--- src/rtl/fetch_decode_if.sv ---
// Instruction-memory and decode-register bus between fetch_decode and its neighbours.
// The master side is fetch_decode; the slave side is instruction memory plus the ALU.
interface fetch_decode_if #(
   parameter int PC_W = 8
);
   logic [PC_W-1:0] imem_addr;
   logic [8:0]      imem_data;
   logic            branch;
   logic            type_code;
   logic [3:0]      r_op;
   logic [2:0]      i_op;
   logic [4:0]      imm;
   logic [3:0]      reg_sel;
   logic            dec_valid;
   logic [PC_W-1:0] dec_pc;

   modport master (
      output imem_addr,
      input  imem_data,
      input  branch,
      output type_code, r_op, i_op, imm, reg_sel,
      output dec_valid, dec_pc
   );

   modport slave (
      input  imem_addr,
      output imem_data,
      output branch,
      input  type_code, r_op, i_op, imm, reg_sel,
      input  dec_valid, dec_pc
   );
endinterface

--- src/rtl/fetch_decode.sv ---
// Fetch/decode stage of the 8-bit accumulator CPU: PC, decode register,
// branch-target LUT redirect and HALT detection.
module fetch_decode #(
   parameter int PC_W      = 8,
   parameter int LUT_DEPTH = 16
) (
   input  logic                clk,
   input  logic                rst_n,
   input  logic                start,
   input  logic                stall,
   input  logic                lut_we,
   input  logic [3:0]          lut_waddr,
   input  logic [PC_W-1:0]     lut_wdata,
   output logic                busy,
   output logic                done,
   fetch_decode_if.master      bus
);
   typedef enum logic [1:0] {IDLE, RUN, HALT} state_t;

   state_t          state;
   logic [PC_W-1:0] pc;
   logic [PC_W-1:0] decPc;
   logic [8:0]      decInstr;
   logic            decValid;
   logic [PC_W-1:0] lutMem [LUT_DEPTH];
   logic            isHalt;

   assign isHalt = decValid && decInstr[8] && (decInstr[7:5] == 3'b111);

   assign bus.imem_addr = pc;
   assign bus.type_code = decInstr[8];
   assign bus.r_op      = decInstr[7:4];
   assign bus.i_op      = decInstr[7:5];
   assign bus.imm       = decInstr[4:0];
   assign bus.reg_sel   = decInstr[3:0];
   assign bus.dec_valid = decValid;
   assign bus.dec_pc    = decPc;

   // Nonblocking write means a same-cycle branch read sees the old target.
   always_ff @(posedge clk or negedge rst_n) begin
      if (!rst_n) begin
         for (int i = 0; i < LUT_DEPTH; i++) lutMem[i] <= '0;
      end else if (lut_we) begin
         lutMem[lut_waddr] <= lut_wdata;
      end
   end

   always_ff @(posedge clk or negedge rst_n) begin
      if (!rst_n) begin
         state    <= IDLE;
         pc       <= '0;
         decPc    <= '0;
         decInstr <= '0;
         decValid <= 1'b0;
         busy     <= 1'b0;
         done     <= 1'b0;
      end else if (!stall) begin
         case (state)
            IDLE, HALT: begin
               if (start) begin
                  state    <= RUN;
                  pc       <= '0;
                  decValid <= 1'b0;
                  busy     <= 1'b1;
                  done     <= 1'b0;
               end
            end
            RUN: begin
               if (bus.branch && decValid) begin
                  // Redirect and squash the fall-through fetch: one bubble.
                  pc       <= lutMem[decInstr[3:0]];
                  decValid <= 1'b0;
               end else if (isHalt) begin
                  state    <= HALT;
                  decValid <= 1'b0;
                  busy     <= 1'b0;
                  done     <= 1'b1;
               end else begin
                  decInstr <= bus.imem_data;
                  decPc    <= pc;
                  decValid <= 1'b1;
                  pc       <= pc + PC_W'(1);
               end
            end
            default: state <= IDLE;
         endcase
      end
   end
endmodule

--- src/flat_wrapper.sv ---
// flat-port wrapper written by rule: the top's interface ports become plain ports
module fetch_decode_flat 
#(
   parameter int PC_W      = 8,
   parameter int LUT_DEPTH = 16
)
  (clk, rst_n, start, stall, lut_we, lut_waddr, lut_wdata, busy, done, bus_imem_addr, bus_imem_data, bus_branch, bus_type_code, bus_r_op, bus_i_op, bus_imm, bus_reg_sel, bus_dec_valid, bus_dec_pc);
  fetch_decode_if #(.PC_W(PC_W)) bus_i ();
  input  logic clk;
  input  logic rst_n;
  input  logic start;
  input  logic stall;
  input  logic lut_we;
  input  logic [3:0] lut_waddr;
  input  logic [PC_W-1:0] lut_wdata;
  output logic busy;
  output logic done;
  output wire logic [$bits(bus_i.imem_addr)-1:0] bus_imem_addr;
  input wire logic [$bits(bus_i.imem_data)-1:0] bus_imem_data;
  input wire logic [$bits(bus_i.branch)-1:0] bus_branch;
  output wire logic [$bits(bus_i.type_code)-1:0] bus_type_code;
  output wire logic [$bits(bus_i.r_op)-1:0] bus_r_op;
  output wire logic [$bits(bus_i.i_op)-1:0] bus_i_op;
  output wire logic [$bits(bus_i.imm)-1:0] bus_imm;
  output wire logic [$bits(bus_i.reg_sel)-1:0] bus_reg_sel;
  output wire logic [$bits(bus_i.dec_valid)-1:0] bus_dec_valid;
  output wire logic [$bits(bus_i.dec_pc)-1:0] bus_dec_pc;
  assign bus_imem_addr = bus_i.imem_addr;
  assign bus_i.imem_data = bus_imem_data;
  assign bus_i.branch = bus_branch;
  assign bus_type_code = bus_i.type_code;
  assign bus_r_op = bus_i.r_op;
  assign bus_i_op = bus_i.i_op;
  assign bus_imm = bus_i.imm;
  assign bus_reg_sel = bus_i.reg_sel;
  assign bus_dec_valid = bus_i.dec_valid;
  assign bus_dec_pc = bus_i.dec_pc;
  fetch_decode #(.PC_W(PC_W), .LUT_DEPTH(LUT_DEPTH)) u_core (.clk(clk), .rst_n(rst_n), .start(start), .stall(stall), .lut_we(lut_we), .lut_waddr(lut_waddr), .lut_wdata(lut_wdata), .busy(busy), .done(done), .bus(bus_i));
endmodule
--- config.mk ---
export PLATFORM = ihp-sg13g2
export DESIGN_NAME = fetch_decode_flat
export DESIGN_NICKNAME = d
export VERILOG_FILES = /design/src/rtl/fetch_decode_if.sv /design/src/rtl/fetch_decode.sv /design/src/flat_wrapper.sv
export SDC_FILE = /design/constraint.sdc
export NUM_CORES = 1
export LEC_CHECK = 0
export BUFFER_PORTS_ARGS = -buffer_cell sg13g2_buf_2
export CAP_MARGIN = 20
export CORE_ASPECT_RATIO = 1.5
export CORE_MARGIN = 25
export CORE_UTILIZATION = 45
export DETAILED_ROUTE_END_ITERATION = 8
export HOLD_SLACK_MARGIN = 0.02
export SLEW_MARGIN = 20
export SYNTH_ARGS = -nofsm -noshare
export SYNTH_HDL_FRONTEND = slang
export SYNTH_SLANG_ARGS = --single-unit
--- constraint.sdc ---
create_clock -name clk -period 2.57 [get_ports clk]
set_input_delay 0 -clock clk [delete_from_list [all_inputs] [get_ports clk]]
set_output_delay 0 -clock clk [all_outputs]
set_load 0.02 [all_outputs]
==> run_summary.xml, run 1 <==
<?xml version="1.0" encoding="UTF-8"?>
<metrics>
  <group name="routing">
    <metric name="drc" unit="">0</metric>
    <metric name="detailedRoute.firstPassIterationCount" unit="">4</metric>
    <metric name="final_ant_viol_nets" unit="">0</metric>
    <metric name="wirelength" unit="um">26600</metric>
    <metric name="post_drt_wl_per_cell" unit="um">37.4</metric>
    <metric name="detailroute.via_count" unit="">5041</metric>
    <metric name="route.detailed.vias_per_inst" unit="">7.08</metric>
    <metric name="drt_iter0_markers" unit="">302</metric>
  </group>
  <group name="finish">
    <metric name="final_cell_area" unit="sq um">16100</metric>
    <metric name="final_layout_size_suffix_gt1_share" unit="%">17.6</metric>
    <metric name="mostFrequentLayoutCell" unit="">sg13g2_mux2_1</metric>
    <metric name="finalNetCount" unit="">739</metric>
    <metric name="synthToLayoutAreaGrowth" unit="%">16.1</metric>
    <metric name="antennaDiodeCount" unit="">0</metric>
    <metric name="non_filler_cells_final" unit="">712</metric>
    <metric name="layout.cells.most_common_list" unit="">sg13g2_mux2_1, sg13g2_dfrbpq_1, sg13g2_buf_1, sg13g2_buf_2, sg13g2_buf_8</metric>
  </group>
  <group name="synthesis">
    <metric name="ys_warn_count" unit="">1</metric>
    <metric name="synth_comb_area_leader" unit="">multiplexers</metric>
    <metric name="basic_gate_share_of_the_synthesized_area_counting_and_or_nand_and_nor_cells" unit="%">6.53</metric>
    <metric name="synth-seq-area-share" unit="%">55.8</metric>
    <metric name="netlist_top_cells_area" unit="">sg13g2_dfrbpq_1, sg13g2_mux2_1, sg13g2_mux4_1</metric>
    <metric name="net_count_of_the_mapped_netlist" unit="">594</metric>
    <metric name="fraction_of_synthesized_cell_area_taken_by_the_top_area_cell_type" unit="%">55.8</metric>
    <metric name="synth_compound_area_share" unit="%">3.98</metric>
    <metric name="synth_largest_area_cell" unit="">sg13g2_dfrbpq_1</metric>
    <metric name="post_synth_mux_area_share" unit="%">28.0</metric>
    <metric name="synth.lib_cells_used.distinct" unit="">35</metric>
    <metric name="postSynthCellCount" unit="">567</metric>
    <metric name="post_synth.cell_area_avg" unit="sq um">24.4</metric>
    <metric name="synth_seq_cells" unit="">158</metric>
    <metric name="synth_ff_type" unit="">sg13g2_dfrbpq_1</metric>
    <metric name="post_synth_design_cell_area" unit="sq um">13900</metric>
    <metric name="synth-xor-area-share" unit="%">0</metric>
  </group>
  <group name="pwr">
    <metric name="max-vdd-ir-drop" unit="mV">10.4</metric>
    <metric name="power_density" unit="nW/um^2">583</metric>
    <metric name="p_total" unit="W">0.00938</metric>
    <metric name="leakage" unit="nW">1010</metric>
  </group>
  <group name="placement">
    <metric name="place.gp.congestion" unit="">0.578</metric>
    <metric name="dp_wirelength" unit="um">19700</metric>
    <metric name="numPortBuffers" unit="">62</metric>
    <metric name="pre_cts_ws" unit="ps">1120</metric>
    <metric name="place_inst" unit="">637</metric>
    <metric name="post_dp_cell_area" unit="sq um">14200</metric>
  </group>
  <group name="global_routing">
    <metric name="globalRoute.totalOverflow" unit="">0</metric>
    <metric name="grt_use_total" unit="%">7.12</metric>
    <metric name="grt_first_pass_wirelength" unit="um">40300</metric>
    <metric name="grt_start_max_net_pins" unit="">17</metric>
    <metric name="number_of_global_route_vias_before_repair" unit="">5354</metric>
    <metric name="antenna_found_initial" unit="">0</metric>
  </group>
  <group name="timing">
    <metric name="timing.final.setup_violations" unit="">0</metric>
    <metric name="relSlewSlack" unit="%">66.9</metric>
    <metric name="grt_setup_unrepaired" unit="">false</metric>
    <metric name="tightest_slew" unit="ps">831</metric>
    <metric name="tns" unit="ps">0</metric>
    <metric name="fanout_violations" unit="">1</metric>
    <metric name="timing.final.crit_period" unit="ps">1460</metric>
    <metric name="final_min_period_over_clock_period" unit="%">56.9</metric>
    <metric name="timing.final.ws_setup" unit="ps">1110</metric>
    <metric name="timing.fmax" unit="MHz">684</metric>
    <metric name="timing.final.max_slew_violations" unit="">0</metric>
    <metric name="fin_skew" unit="ps">6.17</metric>
    <metric name="hold_viol_final" unit="">0</metric>
  </group>
  <group name="floorplan">
    <metric name="placeableCoreArea" unit="sq um">30200</metric>
    <metric name="ios" unit="">63</metric>
    <metric name="die_width" unit="um">193</metric>
    <metric name="taps_inserted" unit="">0</metric>
    <metric name="die_area" unit="sq um">51200</metric>
    <metric name="initial_core_util" unit="%">45.9</metric>
    <metric name="floorplan.rows" unit="">56</metric>
    <metric name="chip_height" unit="um">265</metric>
  </group>
  <group name="clocking">
    <metric name="cts.htree.levels" unit="">5</metric>
    <metric name="cts_sinks" unit="">158</metric>
    <metric name="cts_tree" unit="">done</metric>
    <metric name="post_cts.repair.setup_buffers" unit="">0</metric>
    <metric name="cts.root.buffer_cell" unit="">sg13g2_buf_8</metric>
    <metric name="cts-buffers-inserted" unit="">49</metric>
    <metric name="clock_latency_of_the_later_clocked_register_in_the_worst_skew_pair" unit="ps">370</metric>
    <metric name="cts.path.max_buffers" unit="">3</metric>
    <metric name="cts.clk_slew.worst_paths" unit="ps">20</metric>
  </group>
  <group name="hold_path">
    <metric name="timing.hold.worst.class" unit="">primary input to asynchronous set/reset pin</metric>
  </group>
  <group name="critical_path">
    <metric name="crit_path_end_kind" unit="">flop</metric>
    <metric name="critPathMaxFanout" unit="">8</metric>
    <metric name="crit_path_start_kind" unit="">flop</metric>
    <metric name="worstSetupPathType" unit="">flop to flop</metric>
    <metric name="timing.critical_path.required" unit="ps">2820</metric>
    <metric name="worst_ep_arrival_time" unit="ps">1710</metric>
    <metric name="reg2regPathDepth" unit="">6</metric>
  </group>
  <group name="run_status">
    <metric name="violations" unit="">fanout limit</metric>
    <metric name="outcome" unit="">finished with violations</metric>
  </group>
  <group name="job">
    <metric name="maxCapViolCount" unit="">0</metric>
  </group>
</metrics>
## kinds of logic after synthesis
logic type             count (synthesis)
multiplexers                         186
flip-flops                           158
AND/OR/NAND/NOR                       99
buffers and inverters                 69
AO/OA/AOI/OAI                         55
## synth_stat cells, drive strengths merged (8+ instances only)
| library cell | number |
|---|---|
| a21oi | 12 |
| a22oi | 8 |
| buf | 63 |
| dfrbpq | 158 |
| mux2 | 161 |
| mux4 | 25 |
| nand2 | 22 |
| nand2b | 19 |
| nand3 | 8 |
| nor2 | 21 |
| nor3 | 8 |
| o21ai | 28 |
## report_power, final
| group | switching (W) | total (W) | internal [W] |
|---|---|---|---|
| clock | 0.000824 | 0.00267 | 0.00185 |
| sequential | 0.000304 | 0.00450 | 0.00419 |
| combinational | 0.00102 | 0.00222 | 0.00120 |
## cell type report
type,instances,area [sq um]
fill,1535,14100
sequential,158,7740
multi-input combinational,340,5330
clock buffer,49,1500
timing repair buffer,157,1470
inverter,6,34.5
clock inverter,2,10.9
## routing by layer
metal	vias up	routed length, um	GRT usage (%)
Metal1	2476	-	-
Metal2	2452	14200	18.1
Metal3	109	11700	10.8
Metal4	4	707	0.279
Metal5	-	10	0
## state kept, by name, indices dropped and copies added, names as in the netlist
signal,cells
u_core.bus.imem_addr,8
u_core.decInstr,9
u_core.lutMem,128
u_core.state,2
u_core.bus.dec_pc,8
u_core.bus.dec_valid,1
u_core.busy,1
u_core.done,1
## final timing paths
| check | slack, ps | endpoint | from |
|---|---|---|---|
| worst max-delay path | 1110 | u_core.decInstr[8] | u_core.decInstr[6] |
| worst max register to register | 1110 | u_core.decInstr[8] | u_core.decInstr[6] |
| min in group clk | 100 | u_core.lutMem[107] | lut_waddr[1] |
| worst min-delay path | 60 | u_core.lutMem[126] | rst_n |
| worst min register to register | 280 | u_core.bus.dec_pc[0] | u_core.bus.dec_pc[0] |
| max in group asynchronous | 1730 | u_core.lutMem[28] | rst_n |
## repair_timing
action,in CTS,in global routing
hold buffers,24,0
endpoints found under the setup margin,0,0
gates resized for setup,0,0
endpoints found under the hold margin,137,0
## worst max-delay path, stage by stage, from the launching register on
cell and delay, ps:
sg13g2_dfrbpq_1 210, sg13g2_and4_1 270, sg13g2_nand2_2 150, sg13g2_nand2_2 80
sg13g2_buf_1 150, sg13g2_buf_1 250, sg13g2_mux2_1 220
## metrics by stage
stage | hold WS, ps | util (%)
3_5_place_dp | 196 | 47.0
6_report | 63.3 | 53.3
5_1_grt | 55.7 | 53.3
2_1_floorplan | 97.0 | -
3_3_place_gp | 196 | 47.0
4_1_cts | 53.0 | 53.3
Note: power is estimated with default switching activity, not from simulation.
==> run 2: changes to the inputs <==
==> constraint.sdc (replaced) <==
create_clock -name clk -period 1.45 [get_ports clk]
set_input_delay 0 -clock clk [delete_from_list [all_inputs] [get_ports clk]]
set_output_delay 0 -clock clk [all_outputs]
set_load 0.02 [all_outputs]
==> run_summary.xml, run 2 (synthesized netlist as in run 1, its figures left out) <==
<?xml version="1.0" encoding="UTF-8"?>
<metrics>
  <group name="run_status">
    <metric name="violations" unit="">fanout limit</metric>
    <metric name="outcome" unit="">finished with violations</metric>
  </group>
  <group name="placement">
    <metric name="place.gp.congestion" unit="">0.577</metric>
    <metric name="dp_wirelength" unit="um">20100</metric>
    <metric name="pre_cts_ws" unit="ps">170</metric>
    <metric name="numPortBuffers" unit="">62</metric>
  </group>
  <group name="global_routing">
    <metric name="globalRoute.totalOverflow" unit="">0</metric>
    <metric name="grt_start_max_net_pins" unit="">17</metric>
    <metric name="grt_use_total" unit="%">7.05</metric>
    <metric name="grt_first_pass_wirelength" unit="um">40200</metric>
    <metric name="number_of_global_route_vias_before_repair" unit="">5489</metric>
    <metric name="antenna_found_initial" unit="">0</metric>
  </group>
  <group name="timing">
    <metric name="grt_setup_unrepaired" unit="">false</metric>
    <metric name="fanout_violations" unit="">1</metric>
    <metric name="hold_viol_final" unit="">0</metric>
    <metric name="timing.final.ws_setup" unit="ps">159</metric>
    <metric name="finalHoldWorstSlack" unit="ps">133</metric>
    <metric name="tns" unit="ps">0</metric>
    <metric name="timing.final.setup_violations" unit="">0</metric>
    <metric name="tightest_slew" unit="ps">351</metric>
    <metric name="timing.fmax" unit="MHz">775</metric>
    <metric name="relSlewSlack" unit="%">86.0</metric>
    <metric name="final_min_period_over_clock_period" unit="%">89.0</metric>
    <metric name="timing.final.crit_period" unit="ps">1290</metric>
    <metric name="fin_skew" unit="ps">6.35</metric>
    <metric name="timing.final.max_slew_violations" unit="">0</metric>
  </group>
  <group name="clocking">
    <metric name="cts_tree" unit="">done</metric>
    <metric name="cts.htree.levels" unit="">5</metric>
    <metric name="cts-buffers-inserted" unit="">49</metric>
    <metric name="cts.path.max_buffers" unit="">3</metric>
    <metric name="cts.repair.resized" unit="">0</metric>
    <metric name="cts.clk_slew.worst_paths" unit="ps">30</metric>
    <metric name="post_cts.repair.setup_buffers" unit="">0</metric>
    <metric name="cts.root.buffer_cell" unit="">sg13g2_buf_8</metric>
    <metric name="clock_latency_of_the_later_clocked_register_in_the_worst_skew_pair" unit="ps">360</metric>
    <metric name="cts_sinks" unit="">158</metric>
  </group>
  <group name="critical_path">
    <metric name="worst_ep_arrival_time" unit="ps">1540</metric>
    <metric name="crit_path_max_incr_delay" unit="ps">360</metric>
    <metric name="critical_path.cell_chain" unit="">buf_1, inv_2, nor4_2, nand2_1, o21ai_1, nand2b_1</metric>
    <metric name="crit_path_end_kind" unit="">flop</metric>
    <metric name="worstSetupPathType" unit="">flop to flop</metric>
    <metric name="timing.critical_path.required" unit="ps">1700</metric>
    <metric name="critPathMaxFanout" unit="">8</metric>
    <metric name="crit_path_top_delay_cell" unit="">sg13g2_dfrbpq_1</metric>
    <metric name="crit_path_start_kind" unit="">flop</metric>
  </group>
  <group name="finish">
    <metric name="synthToLayoutAreaGrowth" unit="%">17.1</metric>
    <metric name="finalNetCount" unit="">754</metric>
    <metric name="mostFrequentLayoutCell" unit="">sg13g2_mux2_1</metric>
    <metric name="antennaDiodeCount" unit="">0</metric>
    <metric name="final_layout_size_suffix_gt1_share" unit="%">19.9</metric>
    <metric name="layout.cells.most_common_list" unit="">sg13g2_mux2_1, sg13g2_dfrbpq_1, sg13g2_buf_2, sg13g2_buf_1, sg13g2_buf_8</metric>
    <metric name="largest_register" unit="">u_core.lutMem</metric>
    <metric name="filler_cell_count" unit="">1528</metric>
    <metric name="largest_register_ff_count" unit="">128</metric>
    <metric name="layout_top_registers" unit="">u_core.lutMem x128, u_core.decInstr x9</metric>
  </group>
  <group name="pwr">
    <metric name="leakage" unit="nW">1010</metric>
    <metric name="power_density" unit="nW/um^2">1030</metric>
    <metric name="p_total" unit="W">0.0167</metric>
    <metric name="max-vdd-ir-drop" unit="mV">7.49</metric>
  </group>
  <group name="routing">
    <metric name="detailroute.via_count" unit="">5039</metric>
    <metric name="final_ant_viol_nets" unit="">0</metric>
    <metric name="drt_iter0_markers" unit="">279</metric>
    <metric name="wirelength" unit="um">26400</metric>
    <metric name="drc" unit="">0</metric>
    <metric name="route.detailed.vias_per_inst" unit="">6.93</metric>
    <metric name="detailedRoute.firstPassIterationCount" unit="">4</metric>
    <metric name="post_drt_wl_per_cell" unit="um">36.3</metric>
  </group>
  <group name="hold_path">
    <metric name="timing.hold.worst.class" unit="">primary input to flop</metric>
  </group>
  <group name="job">
    <metric name="maxCapViolCount" unit="">0</metric>
  </group>
  <group name="floorplan">
    <metric name="die_width" unit="um">193</metric>
    <metric name="placeableCoreArea" unit="sq um">30200</metric>
    <metric name="taps_inserted" unit="">0</metric>
    <metric name="initial_core_util" unit="%">45.9</metric>
    <metric name="die_area" unit="sq um">51200</metric>
    <metric name="ios" unit="">63</metric>
    <metric name="chip_height" unit="um">265</metric>
    <metric name="floorplan.rows" unit="">56</metric>
  </group>
</metrics>
==> run 2: per-layer routing <==
layer   wire, um  global-route usage (%)  part of all wire, %  vias up
Metal5         0                       0                    0        -
Metal2     14100                    17.8                   53     2428
Metal1         -                       -                    -     2508
Metal3     11700                    10.9                   44      103
Metal4       639                   0.209                  2.4        0
==> run 2: worst paths after layout <==
check,start,endpoint,slack (ps),cells after the start
worst min register to register,u_core.bus.dec_pc[0],u_core.bus.dec_pc[0],280,2
min in group asynchronous,rst_n,u_core.lutMem[32],360,3
max in group asynchronous,rst_n,u_core.lutMem[22],640,4
worst max register to register,u_core.decInstr[0],u_core.bus.imem_addr[1],160,6
worst min-delay path,lut_waddr[2],u_core.lutMem[46],130,4
worst max-delay path,u_core.decInstr[0],u_core.bus.imem_addr[1],160,6
==> run 2: cell type report <==
| type | instances | area [sq um] | area share [%] |
|---|---|---|---|
| inverter | 6 | 34.5 | 0.212 |
| clock buffer | 49 | 1500 | 9.27 |
| timing repair buffer | 172 | 1610 | 9.90 |
| multi-input combinational | 340 | 5330 | 32.9 |
| clock inverter | 2 | 10.9 | 0.0671 |
| sequential | 158 | 7740 | 47.7 |
==> run 2: power by group <==
| group | switching [W] | internal [W] |
|---|---|---|
| Clock | 0.00141 | 0.00327 |
| Sequential | 0.000542 | 0.00743 |
| Combinational | 0.00183 | 0.00217 |
==> run 2: critical path: cells and delay by family, from the launching register on <==
kind	cells	cell delay, ps
and+or+nand+nor	3	420
DFF	1	360
AOI/OAI and AO/OA	1	50
buffers and inverters	2	340
==> run 2: metrics by stage <==
step	util, %	cells	instance area, sq um
after floorplan	-	567	13900
after global placement	47.6	655	14400
after detailed placement	47.6	655	14400
after CTS	53.8	727	16200
after global routing	53.8	727	16200
final	53.8	727	16200
==> run 2: repair_timing <==
item                       CTS  global route
hold endpoints to repair   114             0
setup endpoints to repair    0             0
hold buffers                21             0
==> run 3: changes to the inputs <==
--- a/config.mk
+++ b/config.mk
@@ -8,7 +8,7 @@
 export BUFFER_PORTS_ARGS = -buffer_cell sg13g2_buf_2
 export CAP_MARGIN = 20
 export CORE_ASPECT_RATIO = 1.5
-export CORE_MARGIN = 25
+export CORE_MARGIN = 20
 export CORE_UTILIZATION = 45
 export DETAILED_ROUTE_END_ITERATION = 8
 export HOLD_SLACK_MARGIN = 0.02
==> run_summary.xml, run 3 (synthesized netlist as in run 1, its figures left out) <==
<?xml version="1.0" encoding="UTF-8"?>
<metrics>
  <group name="timing">
    <metric name="timing.final.ws_setup" unit="ps">105</metric>
    <metric name="timing.final.max_slew_violations" unit="">0</metric>
    <metric name="tightest_slew" unit="ps">370</metric>
    <metric name="final_min_period_over_clock_period" unit="%">92.7</metric>
    <metric name="relSlewSlack" unit="%">85.2</metric>
    <metric name="fin_skew" unit="ps">5.27</metric>
    <metric name="timing.final.setup_violations" unit="">0</metric>
    <metric name="timing.final.crit_period" unit="ps">1340</metric>
    <metric name="fanout_violations" unit="">1</metric>
    <metric name="timing.fmax" unit="MHz">744</metric>
    <metric name="hold_viol_final" unit="">0</metric>
    <metric name="tns" unit="ps">0</metric>
    <metric name="grt_setup_unrepaired" unit="">false</metric>
  </group>
  <group name="critical_path">
    <metric name="crit_path_end_kind" unit="">flop</metric>
    <metric name="worstSetupPathType" unit="">flop to flop</metric>
    <metric name="critical_path.reg2reg.startpoint" unit="">u_core.decInstr[0]</metric>
    <metric name="reg2regPathDepth" unit="">6</metric>
    <metric name="crit_path_start_kind" unit="">flop</metric>
    <metric name="worst_ep_arrival_time" unit="ps">1590</metric>
    <metric name="crit_path_start" unit="">u_core.decInstr[0]</metric>
    <metric name="rr_endpoint" unit="">u_core.bus.imem_addr[1]</metric>
    <metric name="critPathMaxFanout" unit="">8</metric>
    <metric name="setup.reg_to_reg.worst_slack" unit="ps">110</metric>
    <metric name="timing.critical_path.required" unit="ps">1700</metric>
  </group>
  <group name="finish">
    <metric name="finalNetCount" unit="">756</metric>
    <metric name="filler_cell_count" unit="">1531</metric>
    <metric name="largest_register" unit="">u_core.lutMem</metric>
    <metric name="mostFrequentLayoutCell" unit="">sg13g2_mux2_1</metric>
    <metric name="layout_top_registers" unit="">u_core.lutMem x128, u_core.decInstr x9</metric>
    <metric name="antennaDiodeCount" unit="">0</metric>
    <metric name="layout.cells.most_common_list" unit="">sg13g2_mux2_1, sg13g2_dfrbpq_1, sg13g2_buf_2, sg13g2_buf_1, sg13g2_buf_8</metric>
    <metric name="largest_register_ff_count" unit="">128</metric>
    <metric name="non_filler_cells_final" unit="">729</metric>
    <metric name="final_cell_area" unit="sq um">16400</metric>
    <metric name="synthToLayoutAreaGrowth" unit="%">18.0</metric>
    <metric name="final_layout_size_suffix_gt1_share" unit="%">20.3</metric>
  </group>
  <group name="routing">
    <metric name="drt_iter0_markers" unit="">242</metric>
    <metric name="route.detailed.vias_per_inst" unit="">6.86</metric>
    <metric name="drc" unit="">0</metric>
    <metric name="wirelength" unit="um">26400</metric>
    <metric name="detailroute.via_count" unit="">5002</metric>
    <metric name="detailedRoute.firstPassIterationCount" unit="">6</metric>
    <metric name="final_ant_viol_nets" unit="">0</metric>
    <metric name="post_drt_wl_per_cell" unit="um">36.3</metric>
  </group>
  <group name="floorplan">
    <metric name="die_area" unit="sq um">46700</metric>
    <metric name="die_width" unit="um">183</metric>
    <metric name="ios" unit="">63</metric>
    <metric name="floorplan.rows" unit="">56</metric>
    <metric name="taps_inserted" unit="">0</metric>
    <metric name="initial_core_util" unit="%">45.8</metric>
    <metric name="placeableCoreArea" unit="sq um">30300</metric>
    <metric name="chip_height" unit="um">255</metric>
  </group>
  <group name="clocking">
    <metric name="cts.htree.levels" unit="">5</metric>
    <metric name="cts_tree" unit="">done</metric>
    <metric name="cts.clk_slew.worst_paths" unit="ps">30</metric>
    <metric name="cts_sinks" unit="">158</metric>
    <metric name="cts-buffers-inserted" unit="">49</metric>
    <metric name="cts.root.buffer_cell" unit="">sg13g2_buf_8</metric>
    <metric name="cts.path.max_buffers" unit="">3</metric>
    <metric name="clock_latency_of_the_later_clocked_register_in_the_worst_skew_pair" unit="ps">370</metric>
  </group>
  <group name="hold_path">
    <metric name="hold_depth" unit="">4</metric>
    <metric name="timing.hold.worst.class" unit="">primary input to flop</metric>
    <metric name="hold_end" unit="">u_core.lutMem[104]</metric>
    <metric name="hold_path_startpoint" unit="">lut_waddr[0]</metric>
  </group>
  <group name="pwr">
    <metric name="leakage" unit="nW">1010</metric>
    <metric name="power_density" unit="nW/um^2">1020</metric>
    <metric name="max-vdd-ir-drop" unit="mV">10.8</metric>
    <metric name="p_total" unit="W">0.0168</metric>
  </group>
  <group name="global_routing">
    <metric name="antenna_found_initial" unit="">0</metric>
    <metric name="number_of_global_route_vias_before_repair" unit="">5384</metric>
    <metric name="grt_start_max_net_pins" unit="">17</metric>
    <metric name="grt_use_total" unit="%">7.68</metric>
    <metric name="globalRoute.totalOverflow" unit="">0</metric>
    <metric name="grt_first_pass_wirelength" unit="um">40200</metric>
  </group>
  <group name="run_status">
    <metric name="violations" unit="">fanout limit</metric>
    <metric name="outcome" unit="">finished with violations</metric>
  </group>
  <group name="placement">
    <metric name="post_dp_cell_area" unit="sq um">14500</metric>
    <metric name="place.gp.congestion" unit="">0.526</metric>
    <metric name="pre_cts_ws" unit="ps">151</metric>
    <metric name="numPortBuffers" unit="">62</metric>
    <metric name="place_inst" unit="">657</metric>
    <metric name="dp_wirelength" unit="um">19400</metric>
  </group>
  <group name="job">
    <metric name="maxCapViolCount" unit="">0</metric>
  </group>
</metrics>
==> run 3: changes by cell type in the layout (fill, tap and decap cells not counted) <==
| cell | before | now |
|---|---|---|
| sg13g2_buf_2 | 80 | 77 |
| sg13g2_buf_16 | 16 | 17 |
| sg13g2_buf_1 | 69 | 68 |
| sg13g2_buf_8 | 34 | 39 |
==> run 3: cell type report <==
cell class,instances,area [sq um],share of cell area [%]
Clock buffer,49,1500,9.19
Clock inverter,2,10.9,0.0665
Inverter,6,34.5,0.211
Multi-Input combinational cell,340,5330,32.6
Sequential cell,158,7740,47.3
Timing Repair Buffer,174,1740,10.6
==> run 3: routing by layer <==
layer / wire length (um) / vias to the layer above / track usage, %
Metal2: 14700 / 2400 / 20.6
Metal5: 0 / - / 0
Metal3: 11100 / 94 / 11.1
Metal1: - / 2508 / -
Metal4: 628 / 0 / 0.0957
==> run 3: how the worst max path moves through the flow <==
stage | slack (ps) | endpoint | depth (start not counted)
2_1_floorplan | 340 | u_core.bus.imem_addr[4] | 6
3_3_place_gp | 160 | u_core.bus.imem_addr[6] | 7
3_5_place_dp | 150 | u_core.bus.dec_pc[5] | 7
4_1_cts | 130 | u_core.bus.dec_pc[5] | 7
6_report | 110 | u_core.bus.imem_addr[1] | 6
5_1_grt | 0.9 | u_core.bus.dec_pc[5] | 7
==> run 3: timing repair <==
action | in CTS | in global routing
setup buffers | 0 | 0
resized for setup | 0 | 0
hold buffers | 21 | 0
hold endpoints to repair | 118 | 0
==> run 3: through the flow <==
| step | hold slack [ps] | utilization [%] |
|---|---|---|
| global placement | 198 | 47.9 |
| finish | 81.7 | 54.0 |
| floorplan | 97.0 | - |
| global route | 78.6 | 54.0 |
| CTS | 63.7 | 54.0 |
| detailed placement | 195 | 47.9 |
==> run 3: power breakdown <==
group,internal (W),switching (W)
sequential,0.00743,0.000575
combinational,0.00230,0.00177
clock,0.00327,0.00143
==> run 3: worst max-delay path, cell delays in order (launching register included) <==
cell and delay, ps:
sg13g2_dfrbpq_1 310, sg13g2_buf_1 230, sg13g2_inv_2 100, sg13g2_nor4_2 320, sg13g2_nand2_1 110, sg13g2_o21ai_1 70, sg13g2_nand2b_1 100
